<file path="src/rtl/seven_seg_digit_driver.sv">
// Binary-to-BCD digit driver for a scanned 4-digit seven-segment display.
// A sequential double-dabble engine fills a display register that the anode scan reads back.
`timescale 1ns/1ps
module seven_seg_digit_driver #(
    parameter bit         BLANK_LZ = 1'b1,
    parameter logic [3:0] DP_MASK  = 4'b0000
) (
    input  logic        div_clock,
    input  logic        reset,
    input  logic [13:0] value,
    input  logic        load,
    input  logic [3:0]  anode,
    output logic [6:0]  cathode,
    output logic        dp,
    output logic        busy,
    output logic        overflow
);

    typedef enum logic {
        S_IDLE    = 1'b0,
        S_CONVERT = 1'b1
    } state_t;

    localparam logic [6:0] SEG_BLANK = 7'b1111111;
    localparam logic [6:0] SEG_DASH  = 7'b0111111;

    state_t      r_state;
    logic [29:0] r_shift;
    logic [3:0]  r_count;
    logic [15:0] r_disp;
    logic        r_dash;
    logic        r_busy;
    logic        r_overflow;

    logic [29:0] w_next;
    logic [3:0]  w_digit;
    logic [1:0]  w_idx;
    logic        w_valid;
    logic        w_blank;
    logic        w_th_z;
    logic        w_hu_z;
    logic        w_te_z;

    // One double-dabble step: correct each BCD nibble, then shift the whole register.
    function automatic logic [29:0] dabble_step(input logic [29:0] s);
        logic [29:0] t;
        t = s;
        for (int k = 0; k < 4; k++) begin
            if (t[14+4*k +: 4] >= 4'd5)
                t[14+4*k +: 4] = t[14+4*k +: 4] + 4'd3;
        end
        return {t[28:0], 1'b0};
    endfunction

    function automatic logic [6:0] seg_code(input logic [3:0] d);
        case (d)
            4'd0:    return 7'b1000000;
            4'd1:    return 7'b1111001;
            4'd2:    return 7'b0100100;
            4'd3:    return 7'b0110000;
            4'd4:    return 7'b0011001;
            4'd5:    return 7'b0010010;
            4'd6:    return 7'b0000010;
            4'd7:    return 7'b1111000;
            4'd8:    return 7'b0000000;
            4'd9:    return 7'b0010000;
            default: return SEG_BLANK;
        endcase
    endfunction

    always_comb w_next = dabble_step(r_shift);

    always_ff @(posedge div_clock or posedge reset) begin
        if (reset) begin
            r_state    <= S_IDLE;
            r_shift    <= '0;
            r_count    <= '0;
            r_disp     <= '0;
            r_dash     <= 1'b0;
            r_busy     <= 1'b0;
            r_overflow <= 1'b0;
        end else begin
            case (r_state)
                S_IDLE: begin
                    if (load) begin
                        if (value <= 14'd9999) begin
                            r_shift <= {16'b0, value};
                            r_count <= '0;
                            r_busy  <= 1'b1;
                            r_state <= S_CONVERT;
                        end else begin
                            // Out-of-range value keeps the old digits; only the dash overlay changes.
                            r_overflow <= 1'b1;
                            r_dash     <= 1'b1;
                        end
                    end
                end
                S_CONVERT: begin
                    r_shift <= w_next;
                    r_count <= r_count + 4'd1;
                    if (r_count == 4'd13) begin
                        r_disp     <= w_next[29:14];
                        r_dash     <= 1'b0;
                        r_overflow <= 1'b0;
                        r_busy     <= 1'b0;
                        r_state    <= S_IDLE;
                    end
                end
                default: r_state <= S_IDLE;
            endcase
        end
    end

    assign busy     = r_busy;
    assign overflow = r_overflow;

    assign w_th_z = (r_disp[15:12] == 4'd0);
    assign w_hu_z = w_th_z && (r_disp[11:8] == 4'd0);
    assign w_te_z = w_hu_z && (r_disp[7:4] == 4'd0);

    always_comb begin
        w_valid = 1'b1;
        w_idx   = 2'd0;
        w_digit = r_disp[3:0];
        w_blank = 1'b0;
        case (anode)
            4'b1110: begin w_idx = 2'd0; w_digit = r_disp[3:0];   w_blank = 1'b0;              end
            4'b1101: begin w_idx = 2'd1; w_digit = r_disp[7:4];   w_blank = BLANK_LZ && w_te_z; end
            4'b1011: begin w_idx = 2'd2; w_digit = r_disp[11:8];  w_blank = BLANK_LZ && w_hu_z; end
            4'b0111: begin w_idx = 2'd3; w_digit = r_disp[15:12]; w_blank = BLANK_LZ && w_th_z; end
            default: w_valid = 1'b0;
        endcase
    end

    // Blanked digits still honour their decimal point; the dash overlay suppresses it.
    always_comb begin
        cathode = SEG_BLANK;
        dp      = 1'b1;
        if (w_valid) begin
            if (r_dash) begin
                cathode = SEG_DASH;
            end else begin
                cathode = w_blank ? SEG_BLANK : seg_code(w_digit);
                dp      = ~DP_MASK[w_idx];
            end
        end
    end

endmodule

</file>
<file path="config.mk">
export PLATFORM = ihp-sg13g2
export DESIGN_NAME = seven_seg_digit_driver
export DESIGN_NICKNAME = d
export VERILOG_FILES = /design/src/rtl/seven_seg_digit_driver.sv
export SDC_FILE = /design/constraint.sdc
export NUM_CORES = 1
export LEC_CHECK = 0
export BUFFER_PORTS_ARGS = -buffer_cell sg13g2_buf_2
export CAP_MARGIN = 20
export CORE_ASPECT_RATIO = 0.5
export CORE_MARGIN = 20
export CORE_UTILIZATION = 53
export DETAILED_ROUTE_END_ITERATION = 10
export PLACE_DENSITY = 0.77
export REMOVE_ABC_BUFFERS = 1
export SLEW_MARGIN = 20
export SYNTH_ARGS = -nofsm -noshare
export SYNTH_HDL_FRONTEND = slang
export SYNTH_SLANG_ARGS = --single-unit
</file>
<file path="constraint.sdc">
create_clock -name div_clock -period 1.66 [get_ports div_clock]
set_clock_uncertainty 0.2 [all_clocks]
set_input_delay 0.332 -clock div_clock [delete_from_list [all_inputs] [get_ports div_clock]]
set_output_delay 0.332 -clock div_clock [all_outputs]
set_load 0.01 [all_outputs]
</file>
# Word-level counts from Yosys, hierarchy flattened
# Memory sizes are Yosys's and may differ from the RTL's.
# Index checks and enable logic that the tools add are counted.
# totals
regBits	53
mem_bits_ro	112
inputBits	21
output_inout_bits	10
wordCells	71
n_memories	1
# mem_list
memory	depth	width	rd	rd_ports_with_merged_regs	write_ports	line_no	rtl
(no name shown)	16	7	1	0	0	56	case (d)
# classes
add_sub_neg	5
magnitude_cmp	6
n_eq_ne	9
mux	32
n_bitwise	2
reduce_logical	10
# op_table
operator	count
$mux 30	2
$pmux 30 s2	1
$mux 7	3
$mux 4	5
$eq 4x4->1 const B	4
$ge 4x3->1 const B	4
$le 14x14->1 const B	1
$add 4x2->4 const B	3
$logic_not 4->1	3
$mux 1	12
$pmux 4 s3	1
$pmux 4 s2	1
$ne 2x2->1 const B	3
$pmux 1 s2	3
$pmux 2 s3	1
$reduce_and 3->1	2
$add 4x1->4 const B	1
$eq 4x3->1 const B	1
$reduce_and 2->1	2
$reduce_or 4->1	1
$add 3x2->3 const B	1
$lt 2x3->1 const B	1
$mux 3	1
$pmux 1 s3	1
other kinds (4)	6

# Longest topological paths before layout
# Gate-level depths: netlist (run 1).
# depth
word_depth	7
depth_mapped	8
mapped_depth_nobuf	6

# Least setup slack after synthesis (run 1)
# Ideal clock, no wire load.
# synth_path
path_kind	input port to output port
start	input port anode[3]
end	output port cathode[6]
arrival_ns	1.201
required_time_ns	1.128
path_slack_ns	-0.073
path_stages	7
path_buffers	1
cell_sequence	and3_1 a22oi_1 a221oi_1 buf_2 o21ai_1 a221oi_1 o21ai_1
# synth_via
elab_chain_len	6
elab_cells_between_ends	12
cone_classes	eq/ne (4); mux (6); reduce/logical (1); memory (1)
# synth_rtl
element	line_no	rtl
start: declaration	12	input logic [3:0] anode,
$eq 4x3->1 or $eq 4x4->1 (tied branches)	126	case (anode)
$pmux 4 s3	126	
$mem_v2 16x7	-	
$mux 7	143	cathode = w_blank ? SEG_BLANK : seg_code(w_digit);
$mux 7	140	if (r_dash) begin
$mux 7 (*)	139	if (w_valid) begin
end: declaration	13	output logic [6:0] cathode,
# Every way passes the cells marked *; elsewhere a longest branch is shown, timed or not.

# Final worst setup path (run 1)
# layout_path
start	input port anode[2]
end	output port cathode[0]
# The elaborated chain is that of the path after synthesis.

==> reports/summary.md, run 1 <==
Leaving out fill and tap cells, the most frequent cells in the layout are dfrbpq_1, nand2_1, o21ai_1. At the placement stage, the worst setup path has a slack of -0.304 ns. Length of routed Metal3 wiring: 4210 um. The global routing stage identified its most utilized layer as Metal2. The tools report the final-stage net count as 432. The tools report the weighted congestion reported at the end of routability-driven placement as 0.527. The total overflow reported by the global router is 0. Clock latency on the worst-skew pair, taken at its later pin, is 0.17 ns. The synthesized instance count was 327; the register bit total from synthesis was 53.

During I/O placement, the number of pins put on the boundary was 31. Dividing the detail-routed wire length by the instance count gives 23.0 um. After detailed routing, the number of remaining DRC violations is 0. The floorplan step set the die height to 112 um. The tools report the final-report max-slew violation count as 0. The global routing Metal2 resource utilization is 16.6%, and the Metal4 wirelength from detailed routing is 373 um.

Headroom to the max-slew limit came out at 85.1%. The synthesized area per cell is 16.7 um2. The tightest hold margin is 0.0970 ns, and the highest net fanout along the worst path is 7. The pre-antenna-repair detailed-routing pass consisted of 4 iterations. The effective utilization at floorplan is 56.0%, and the leakage power summed over all cells is 250 nW. Of the total power, registers draw 54.3%. For this run, the register share of the synthesized area comes to 47.6%.

Relative to the synthesized area, the layout overhead comes to 18.8%. The number of synthesis warnings was 1. The setup slack after layout was -0.342 ns.

0 antenna diodes ended up in the layout. Data on the critical path arrives at its endpoint at 1.47 ns. After layout, the worst path uses 121% of the clock period. After synthesis, the cell types taking the most area are dfrbpq_1, mux2_1, o21ai_1, nand2_1, nor2_1. The first global-routing pass estimated 15700 um of wire.

The H-tree was split into 3 levels. The worst path required time is 1.13 ns, and the number of max-fanout violations in the final report is 0. The tools report the CTS sink count as 53. Setup repair after global routing could not meet its margin everywhere.

The tightest min-delay check is of the reg -> reg type. Category of the critical setup timing path: in -> out. The tools report the Metal4 track utilization from global routing as 0%. Entering global routing, the biggest net connects 9 pins. Measured along the x axis, the die boundary spans 183 um. The routed length on Metal2 came out at 4900 um. In the final layout, the share of cells above drive strength 1 is 16.0%.

In this run, post-CTS hold repair placed 0 buffers. Setup violations remaining at the end of the flow were counted as 7. In this run the deepest clock path goes through 2 buffers. TritonCTS built the clock tree.

Timing would allow up to 499 MHz. The logs give 5450 um2 for the synthesized cell area and 133 for the starting DRC count in detailed routing. The number of antenna violations at the first check in global routing was 0; the clock-pin slew on the worst setup and hold paths was 0.03 ns.

The HPWL after detailed placement is 7130 um. The logs give 10.4% for the global routing Metal3 resource utilization and 9 for the total CTS buffers. IR analysis of the VDD net gives a maximum drop of 11.0 mV. The worst setup path is launched from an input port. The analysis attributes to net switching a power of 1.38 mW. The tools report the number of failing hold endpoints at the final stage as 0. Clock root buffer master: buf_8.

Among all flip-flop cells after synthesis, the most frequent one is dfrbpq_1. The quantity of I/O buffers inserted on ports came out at 29. The via count of the first global-routing pass was 2574.

Power per cell area: 783 nW/um2. The tool flagged a number of max-cap violations equal to 0. The run finished, with violations left. Net switching is 27.2% of the power.

Summed over all instances, the cell type with the most area after synthesis is dfrbpq_1. The clock period minus final worst setup slack is 2.00 ns. The ratio of routed vias to standard cells was 6.19; the total vias in the final route was 2549. The tools report the post-route setup TNS as -2.23 ns. The core region is 9730 um2. The share of total power dissipated in combinational logic is 31.8%.

After synthesis, the largest area contributor takes up 47.6% of total cell area. The final reports fail on negative setup slack. The slew at the pin closest to its max-slew limit is 0.373 ns, and the wire length after detailed routing is 9490 um. The distinct cell type count after synthesis is 30, and the total track usage is 6.55%. The tap cell count was 0.

STA classifies the critical path endpoint as an output port. In this run the core area contains 18 standard-cell rows. The clock group share of total power was 13.9%; the cell internal power dissipation was 3.69 mW. The most common cell after layout, fill and taps aside is dfrbpq_1. The floorplan step defined a die boundary enclosing 20500 um2. Number of nets still failing antenna checks after routing: 0.
==> Yosys cell counts, types with 3 or more instances <==
| cell | n |
|---|---|
| dfrbpq_1 | 53 |
| nand2_1 | 46 |
| o21ai_1 | 42 |
| mux2_1 | 39 |
| nor2_1 | 23 |
| a21oi_1 | 18 |
| inv_1 | 12 |
| buf_1 | 10 |
| nand3b_1 | 9 |
| and2_1 | 8 |
| nand3_1 | 8 |
| nand2b_1 | 7 |
| a22oi_1 | 6 |
| a221oi_1 | 5 |
| buf_4 | 5 |
| nor2b_1 | 5 |
| xnor2_1 | 5 |
| a21o_1 | 4 |
| nor4_1 | 4 |
| buf_2 | 3 |
==> cells by family after synthesis <==
family	count (synthesis)	share of synthesized area [%]
muxes	40	13.3
other	1	0.133
xor gates and xnor gates	7	1.86
DFF	53	47.6
buffers and inverters	31	4.79
AOI/OAI and AO/OA	75	13.4
and+or+nand+nor	120	18.8
==> worst max-delay path: stages <==
cell and delay, ns:
buf_16 0.05, xor2_1 0.12, a22oi_1 0.15, buf_1 0.10, a221oi_1 0.16, buf_2 0.15
nor2b_1 0.14, nor2_1 0.06, o21ai_1 0.09, buf_2 0.10
==> path summary, 6_finish.rpt <==
path	startpoint	end	slack, ns	cells past startpoint
setup / recovery	anode[2]	cathode[0]	-0.34	10
hold / removal	busy	busy	0.1	2
setup reg to reg	r_state	r_shift[11]	0.30	4
hold reg to reg	busy	busy	0.1	2
max in group asynchronous	reset	r_disp[1]	0.58	4
min in group asynchronous	reset	r_shift[2]	0.31	2
==> through the flow <==
| step | total power, mW | area [um2] | util (%) | instances |
|---|---|---|---|---|
| CTS | 5.04 | 6380 | 65.6 | 407 |
| finish | 5.07 | 6470 | 66.5 | 412 |
| global route | 5.37 | 6470 | 66.5 | 412 |
| global placement | 4.19 | 6010 | 61.7 | 389 |
| floorplan | 3.77 | 5250 | - | 308 |
| detailed placement | 4.27 | 6010 | 61.7 | 389 |
==> flip-flops by register name, summed over array words and instances, names as in the netlist <==
name	flops
r_shift	30
r_disp	16
r_count	4
busy	1
overflow	1
r_state	1
==> power groups by stage <==
| stage | Sequential [mW] | Combinational, mW | Clock (mW) |
|---|---|---|---|
| global placement | 2.75 | 1.43 | 0 |
| finish | 2.75 | 1.61 | 0.703 |
| CTS | 2.76 | 1.56 | 0.717 |
| floorplan | 2.76 | 1.01 | 0 |
| detailed placement | 2.77 | 1.50 | 0 |
| global route | 2.81 | 1.79 | 0.767 |
==> metal layers <==
metal   up-vias  part of all wire [%]
Metal1     1353                     -
Metal2     1116                    52
Metal3       80                    44
Metal4        0                   3.9
Metal5        -                     0
==> layout make-up <==
class                      count  area [um2]
multi-input combinational    242        2600
timing repair buffer          92         980
tie                            1        7.26
clock buffer                   9         212
inverter                      12        65.3
sequential                    53        2600
fill                         461        3260
clock inverter                 3        16.3
==> timing repair <==
action	CTS	global route
gates cloned	0	0
pin swaps	11	11
gates resized for setup	10	5
setup buffers	6	5
setup endpoints to repair	7	7
No activity file was read; power rests on OpenSTA's default activity.
==> inputs of run 2 (changes only) <==
--- a/config.mk
+++ b/config.mk
@@ -5,13 +5,13 @@
 export SDC_FILE = /design/constraint.sdc
 export NUM_CORES = 1
 export LEC_CHECK = 0
+export ABC_AREA = 1
 export BUFFER_PORTS_ARGS = -buffer_cell sg13g2_buf_2
 export CAP_MARGIN = 20
-export CORE_ASPECT_RATIO = 0.5
+export CORE_ASPECT_RATIO = 0.9
 export CORE_MARGIN = 20
-export CORE_UTILIZATION = 53
+export CORE_UTILIZATION = 35
 export DETAILED_ROUTE_END_ITERATION = 10
-export PLACE_DENSITY = 0.77
 export REMOVE_ABC_BUFFERS = 1
 export SLEW_MARGIN = 20
 export SYNTH_ARGS = -nofsm -noshare
==> reports/summary.md, run 2 <==
The flow ran to the end, but the final reports show violations. Violations in the final reports: negative setup slack (unchanged). For the wire length after detailed routing, the log shows 9040 um (was 9490 um).

The run gives 0 (unchanged) as the number of max-fanout violations in the final report. Setup repair after global routing could not meet its margin everywhere. The register bit total from synthesis came out at 53 (unchanged). The area used by multi-input combinational logic came out at 2250 um2 (was 2600 um2). The number of nets still failing antenna checks after routing was 0 (unchanged); the weighted congestion reported at the end of routability-driven placement was 0.552 (was 0.527).

The synthesized instance count was 355 (was 327); the setup-violating endpoint count in the final report was 7 (unchanged). Most used standard cells in the synthesized netlist: nand2_1, dfrbpq_1, inv_1, o21ai_1, nand3_1 (was dfrbpq_1, nand2_1, o21ai_1). Share of the yosys chip area belonging to registers: 50.5% (was 47.6%).

Register containing the most flip-flops in the final layout: r_shift (unchanged). The number of antenna repair diodes is 0 (unchanged), and the number of synthesis warnings is 1 (unchanged). For the total track usage, the log shows 4.76% (was 6.55%). The highest net fanout along the worst path is 8 (was 7). The category of the critical setup timing path is in -> out (unchanged).

The setup slack after layout is -0.128 ns (was -0.342 ns). The clock tree buffer depth came out at 2 (unchanged). The share of post-route cells with drive strength above 1 was 18.6% (was 16.0%). The fraction of the cycle the final worst path needs was 108% (was 121%); the sequential standard cell area was 2600 um2 (about the same).

The via count of the first global-routing pass was 2490 (was 2574). The quantity of I/O buffers inserted on ports was 29 (unchanged). The routed wirelength normalized by instance count was 21.0 um (was 23.0 um); the distinct cell type count after synthesis was 26 (was 30). The worst min-delay path endpoint is r_shift[0] (was busy).

The first-pass iteration count of the detailed router was 4 (unchanged); the total of max-cap violations was 0 (unchanged). Core utilization of the finished layout: 43.0% (was 66.5%). The beginning of the worst register-to-register path was r_count[0] (was r_state). The biggest area consumer among synthesized cells is dfrbpq_1 (unchanged). The final-stage net count is 450 (was 432).

The tools report the maximum number of pins on one net before global-route repair as 9 (unchanged). Worst min-delay path category: in -> reg (was reg -> reg). For the synthesized cell area, the log shows 5140 um2 (was 5450 um2). The slew at the pin closest to its max-slew limit is 0.236 ns (was 0.373 ns). The tools report the sort of element at the end of the critical path as an output port (unchanged). The main flop type after synthesis was dfrbpq_1 (unchanged). The sort of element at the start of the critical path was an input port (unchanged). The clock period minus final worst setup slack came out at 1.79 ns (was 2.00 ns). The tools report the tap cell count as 0 (unchanged). Floorplan die width: 168 um (was 183 um). The flip-flop count of the largest register after layout came out at 30 (unchanged). Clock root buffer master: buf_4 (was buf_8). The run gives 0 (unchanged) as the number of failing hold endpoints at the final stage. TritonCTS built the clock tree. Top Registers: r_shift x30, r_disp x16, r_count x4 (unchanged).

The number of antenna violations at the first check in global routing is 0 (unchanged), and the later-pin clock latency in the skew report is 0.23 ns (was 0.17 ns). The worst reg-to-reg path cell count works out to 7 (was 4). Reg2reg setup slack: 0.31 ns (was 0.30 ns). The run gives 2393 (was 2549) as the total vias in the final route.

The routed length on Metal2 was 4760 um (was 4900 um); the hold buffer count at cts was 0 (unchanged). The clock-pin slew on the worst setup and hold paths works out to 0.05 ns (was 0.03 ns). The run gives 29 (was 18) as the number of placement rows. The leakage power summed over all cells was 526 nW (was 250 nW); the total CTS buffers was 9 (unchanged). The CTS sink count was 53 (unchanged). Portion of synthesized cell area occupied by the leading cell type: 50.5% (was 47.6%). The length of routed Metal3 wiring is 4220 um (was 4210 um), and the Metal4 wirelength from detailed routing is 58 um (was 373 um).

The number of cells traversed by the worst hold path came out at 3 (was 2). Final-report max-slew violation count: 0 (unchanged). The number of standard cells in the final layout excluding fillers was 430 (was 412). The tools report the capture point of the worst reg-to-reg path as r_disp[13] (was r_shift[11]).

The synthesized area per cell is 14.5 um2 (was 16.7 um2). Most common cell in the netlist: nand2_1 (was dfrbpq_1). For the worst path required time, the log shows 1.13 ns (about the same). Effective utilization at floorplan: 36.9% (was 56.0%).

The run gives 6.58 mV (was 11.0 mV) as the maximum VDD drop. Area growth from synthesis to layout: 16.8% (was 18.8%). The ratio of routed vias to standard cells was 5.57 (was 6.19). The total DRC errors in the routed layout was 0 (unchanged). The die outline height came out at 155 um (was 112 um). The run gives 31 (unchanged) as the number of I/O pins. The tools report the hold path startpoint as value[0] (was busy).

Top area cells in the synthesized netlist: dfrbpq_1, nand2_1, o21ai_1, nand3_1, inv_1 (was dfrbpq_1, mux2_1, o21ai_1, nand2_1, nor2_1). The arrival time reported for the critical path endpoint came out at 1.26 ns (was 1.47 ns). Commonest cells after routing, fill and taps aside: nand2_1, dfrbpq_1, o21ai_1, inv_1, buf_1 (was dfrbpq_1, nand2_1, o21ai_1). The first-pass GRT wire length came out at 14400 um (was 15700 um). The HPWL reported at the end of detailed placement came out at 7230 um (was 7130 um). The tools report the layout filler cell count as 863 (was 461).

The core footprint is 13900 um2 (was 9730 um2). The total overflow reported by the global router was 0 (unchanged). The maximum clock frequency was 559 MHz (was 499 MHz).

The power per cell area was 778 nW/um2 (was 783 nW/um2); the area enclosed by the die boundary was 26000 um2 (was 20500 um2). The most common cell after layout, fill and taps aside was nand2_1 (was dfrbpq_1). Worst slew margin relative to its limit: 90.6% (was 85.1%).

The logs give 414 (was 389) for the number of placed instances with taps included and 3 (unchanged) for the number of H-tree branching levels. Starting DRC count in detailed routing: 106 (was 133).
## run 2: cell types whose count changed after synthesis, sizes merged, moves of 29 or more
| cell | previous run | this run |
|---|---|---|
| nand3 | 8 | 37 |
| inv | 12 | 43 |
| mux2 | 40 | 6 |
| nand2 | 46 | 95 |
## run 2: layer usage
layer | track usage [%] | up-vias | part of all wire (%)
Metal2 | 11.2 | 1038 | 53
Metal3 | 8.21 | 16 | 47
Metal1 | - | 1339 | -
Metal4 | 0 | 0 | 0.64
Metal5 | 0 | - | 0
## run 2: area by class of cell
class | instances | area share [%]
clock buffers | 9 | 2.18
clock inverters | 3 | 0.272
inverters | 43 | 4.17
multi-input cells | 247 | 37.5
flip-flops and latches | 53 | 43.3
tie cells | 1 | 0.121
repair buffers | 74 | 12.4
## run 2: worst max-delay path, stage by stage
cell and delay [ns]:
buf_8 0.06, nand2_2 0.05, nor2_2 0.04, buf_8 0.08
nand2_2 0.03, nand3_1 0.11, nor2_2 0.15, nand2_2 0.09
a21oi_2 0.12, nand3_1 0.10, buf_2 0.10
## run 2: where the power goes
part | total (mW) | switching, mW | internal [mW]
clock network | 0.473 | 0.267 | 0.205
registers | 2.76 | 0.239 | 2.53
logic | 1.43 | 0.850 | 0.581
## run 2: worst max-delay path by stage
stage | slack (ns) | end | from | cells past startpoint
floorplan | -0.11 | r_disp[5] | r_state | 3
CTS | -0.13 | cathode[3] | anode[0] | 11
global route | -0.21 | cathode[4] | anode[2] | 12
global placement | -0.13 | cathode[4] | anode[2] | 12
finish | -0.13 | cathode[3] | anode[0] | 11
detailed placement | -0.19 | cathode[4] | anode[2] | 12
## run 2: kinds of logic after synthesis
family | share of synthesized area, %
multiplexers | 2.12
AO/OA/AOI/OAI | 10.9
other | 0.141
AND/OR/NAND/NOR | 27.5
XOR/XNOR | 1.98
flip-flops | 50.5
buffers and inverters | 6.82
## run 2: metrics by stage
| stage | setup slack, ns | cell area, um2 | setup TNS (ns) | hold WS (ns) | power (mW) |
|---|---|---|---|---|---|
| final | -0.128 | 6000 | -0.770 | 0.0662 | 4.67 |
| after global routing | -0.210 | 6000 | -1.31 | 0.0647 | 4.97 |
| after CTS | -0.131 | 5870 | -0.814 | 0.0586 | 4.67 |
| after detailed placement | -0.192 | 5630 | -1.18 | 0.0806 | 4.18 |
| after global placement | -0.131 | 5630 | -0.827 | 0.0790 | 4.11 |
| after floorplan | -0.114 | 5030 | -1.06 | 0.0679 | 3.69 |
## run 2: repair_timing
action	4_1_cts	5_1_grt
pin swaps	5	6
endpoints found under the setup margin	7	7
setup buffers	2	2
gates resized for setup	7	19
endpoints found under the hold margin	0	0
==> inputs of run 3 (changes only) <==
--- a/config.mk
+++ b/config.mk
@@ -5,14 +5,12 @@
 export SDC_FILE = /design/constraint.sdc
 export NUM_CORES = 1
 export LEC_CHECK = 0
-export ABC_AREA = 1
 export BUFFER_PORTS_ARGS = -buffer_cell sg13g2_buf_2
 export CAP_MARGIN = 20
 export CORE_ASPECT_RATIO = 0.9
 export CORE_MARGIN = 20
 export CORE_UTILIZATION = 35
 export DETAILED_ROUTE_END_ITERATION = 10
-export REMOVE_ABC_BUFFERS = 1
 export SLEW_MARGIN = 20
 export SYNTH_ARGS = -nofsm -noshare
 export SYNTH_HDL_FRONTEND = slang
==> constraint.sdc (replaced) <==
create_clock -name div_clock -period 1.9 [get_ports div_clock]
set_clock_uncertainty 0.2 [all_clocks]
set_input_delay 0.38 -clock div_clock [delete_from_list [all_inputs] [get_ports div_clock]]
set_output_delay 0.38 -clock div_clock [all_outputs]
set_load 0.01 [all_outputs]
==> reports/summary.md, run 3 (synthesis gave the netlist of run 1 again) <==
The run finished, with violations left. Violations in the final reports: negative setup slack (unchanged). Counting I/O delays and the setup requirement, the final critical path takes 2.04 ns. The routed length on Metal2 was 4490 um (was 4760 um); the first-pass GRT wire length was 14400 um (about the same). The area growth from synthesis to layout is 15.4% (was 16.8%). The slew at the pin closest to its max-slew limit was 0.281 ns (was 0.236 ns). The starting DRC count in detailed routing was 96 (was 106); the ratio of routed vias to standard cells was 6.01 (was 5.57). The category of the critical setup timing path is in -> out (unchanged). For the HPWL reported at the end of detailed placement, the log shows 6710 um (was 7230 um). Weighted congestion reported at the end of routability-driven placement: 0.491 (was 0.552).

The routed wirelength normalized by instance count was 21.6 um (was 21.0 um). The later-pin clock latency in the skew report is 0.23 ns (about the same), and the number of failing hold endpoints at the final stage is 0 (unchanged). Number of nets still failing antenna checks after routing: 0 (unchanged).

Commonest cells after routing, fill and taps aside: dfrbpq_1, nand2_1, o21ai_1, buf_1 (was nand2_1, dfrbpq_1, o21ai_1, inv_1, buf_1). Top Registers: r_shift x30, r_disp x16, r_count x4 (unchanged). The final-stage net count is 427 (was 450), and the arrival time reported for the critical path endpoint is 1.46 ns (was 1.26 ns). The total track usage is 4.56% (was 4.76%), and the number of I/O pins is 31 (unchanged).

For the worst slew margin relative to its limit, the log shows 88.8% (was 90.6%). Maximum number of pins on one net before global-route repair: 9 (unchanged). Sort of element at the start of the critical path: an input port (unchanged). The tools report the wire length after detailed routing as 8810 um (was 9040 um). For the total CTS buffers, the log shows 9 (unchanged). The via count of the first global-routing pass was 2532 (was 2490); the maximum VDD drop was 6.11 mV (was 6.58 mV). The effective utilization at floorplan is 36.7% (was 36.9%). The setup-violating endpoint count in the final report was 7 (unchanged). Fraction of the cycle the final worst path needs: 107%. Derived from the worst setup path, the maximum achievable clock frequency is 491 MHz. The most common cell after layout, fill and taps aside is dfrbpq_1 (was nand2_1). The tools report the number of antenna repair diodes as 0 (unchanged). The run gives 5 (was 4) as the first-pass iteration count of the detailed router. The flip-flop count of the largest register after layout was 30 (unchanged); the power per cell area was 661 nW/um2 (was 778 nW/um2). The number of max-fanout violations in the final report was 0 (unchanged); the area enclosed by the die boundary was 27200 um2 (was 26000 um2).

The final-report max-slew violation count is 0 (unchanged). The highest signal layer in the routed design was Metal4 (unchanged). The tools report the setup slack after layout as -0.137 ns (was -0.128 ns). The run gives 4190 um (was 4220 um) as the length of routed Metal3 wiring. The tools report the CTS sink count as 53 (unchanged).

Clock-pin slew on the worst setup and hold paths: 0.05 ns (about the same). The hold buffer count at cts was 0 (unchanged). The sort of element at the end of the critical path was an output port (unchanged). The die outline height was 158 um (was 155 um). Quantity of I/O buffers inserted on ports: 29 (unchanged). The share of post-route cells with drive strength above 1 was 15.5% (was 18.6%); the tightest hold margin was 0.103 ns (was 0.0662 ns).

For the leakage power summed over all cells, the log shows 565 nW (was 526 nW). Clock root buffer master: buf_4 (unchanged). The total overflow reported by the global router was 0 (unchanged).

The worst min-delay path category was reg -> reg (was in -> reg). The highest net fanout along the worst path is 8 (unchanged). Pre-CTS setup slack: -0.147 ns (was -0.192 ns).

The logs give 2 (unchanged) for the clock tree buffer depth and 1.32 ns (was 1.13 ns) for the worst path required time. The logs give 0 (unchanged) for the total DRC errors in the routed layout and 2445 (was 2393) for the total vias in the final route. Setup repair after global routing could not meet its margin everywhere. TritonCTS built the clock tree. The floorplan die width came out at 172 um (was 168 um). Register containing the most flip-flops in the final layout: r_shift (unchanged). The total of max-cap violations is 0 (unchanged), and the number of placement rows is 30 (was 29). The Metal4 wirelength from detailed routing was 131 um (was 58 um); the number of nets produced by synthesis was 348. The logs give 0 (unchanged) for the number of antenna violations at the first check in global routing and 14900 um2 (was 13900 um2) for the core footprint.

The logs give 0 (unchanged) for the tap cell count and 3 (unchanged) for the number of H-tree branching levels.
-- run 3: cell types whose count changed in the layout (fill, tap and decap cells not counted), moves of 8 or more --
cell	previous run	this run
inv_1	41	15
mux2_1	6	39
buf_2	28	39
nand2_2	19	1
nand3_1	37	8
nand3b_1	1	9
and2_1	0	8
nand2_1	76	45
-- run 3: layout make-up --
type	instances	area, um2
fill	925	8570
tie	1	7.26
clock inverter	3	16.3
multi-input combinational	242	2620
clock buffer	9	131
sequential	53	2600
timing repair buffer	87	856
inverter	12	65.3
-- run 3: worst paths after layout --
check,start,to,slack (ns),cells past startpoint
max in group asynchronous,reset,r_disp[11],0.76,4
min in group asynchronous,reset,r_shift[1],0.30,2
hold reg to reg,r_count[3],r_count[3],0.10,1
setup reg to reg,r_state,r_disp[9],0.49,4
setup / recovery,anode[0],cathode[6],-0.14,9
hold / removal,r_count[3],r_count[3],0.10,1
-- run 3: routing by layer --
layer | global-route usage, % | vias to the layer above
Metal1 | - | 1331
Metal3 | 7.79 | 28
Metal5 | 0 | -
Metal4 | 0 | 0
Metal2 | 10.8 | 1086
-- run 3: what timing repair did --
| item | in CTS | in global routing |
|---|---|---|
| setup buffers | 9 | 6 |
| endpoints found under the hold margin | 0 | 0 |
| pin swaps | 16 | 7 |
| setup endpoints to repair | 7 | 7 |
| resized for setup | 16 | 2 |
-- run 3: where the power goes --
part           internal [mW]  switching, mW
clock network          0.179          0.227
registers               2.15          0.259
logic                  0.692          0.653
-- run 3: metrics by stage --
stage / TNS, ns / total power [mW] / util (%) / cells / area (um2)
after floorplan: 0 / 3.35 / - / 327 / 5450
after global placement: -0.568 / 3.65 / 39.7 / 383 / 5890
after detailed placement: -0.920 / 3.68 / 39.7 / 383 / 5890
after CTS: -0.546 / 4.16 / 42.1 / 403 / 6260
after global routing: -1.32 / 4.41 / 42.3 / 407 / 6290
final: -0.748 / 4.16 / 42.3 / 407 / 6290
-- run 3: critical path, cell delays in order --
cell and delay [ns]:
buf_16 0.05, and3_1 0.13, a22oi_1 0.13, a221oi_1 0.18
buf_2 0.15, and2_1 0.11, a221oi_1 0.08, o21ai_1 0.12
buf_2 0.12
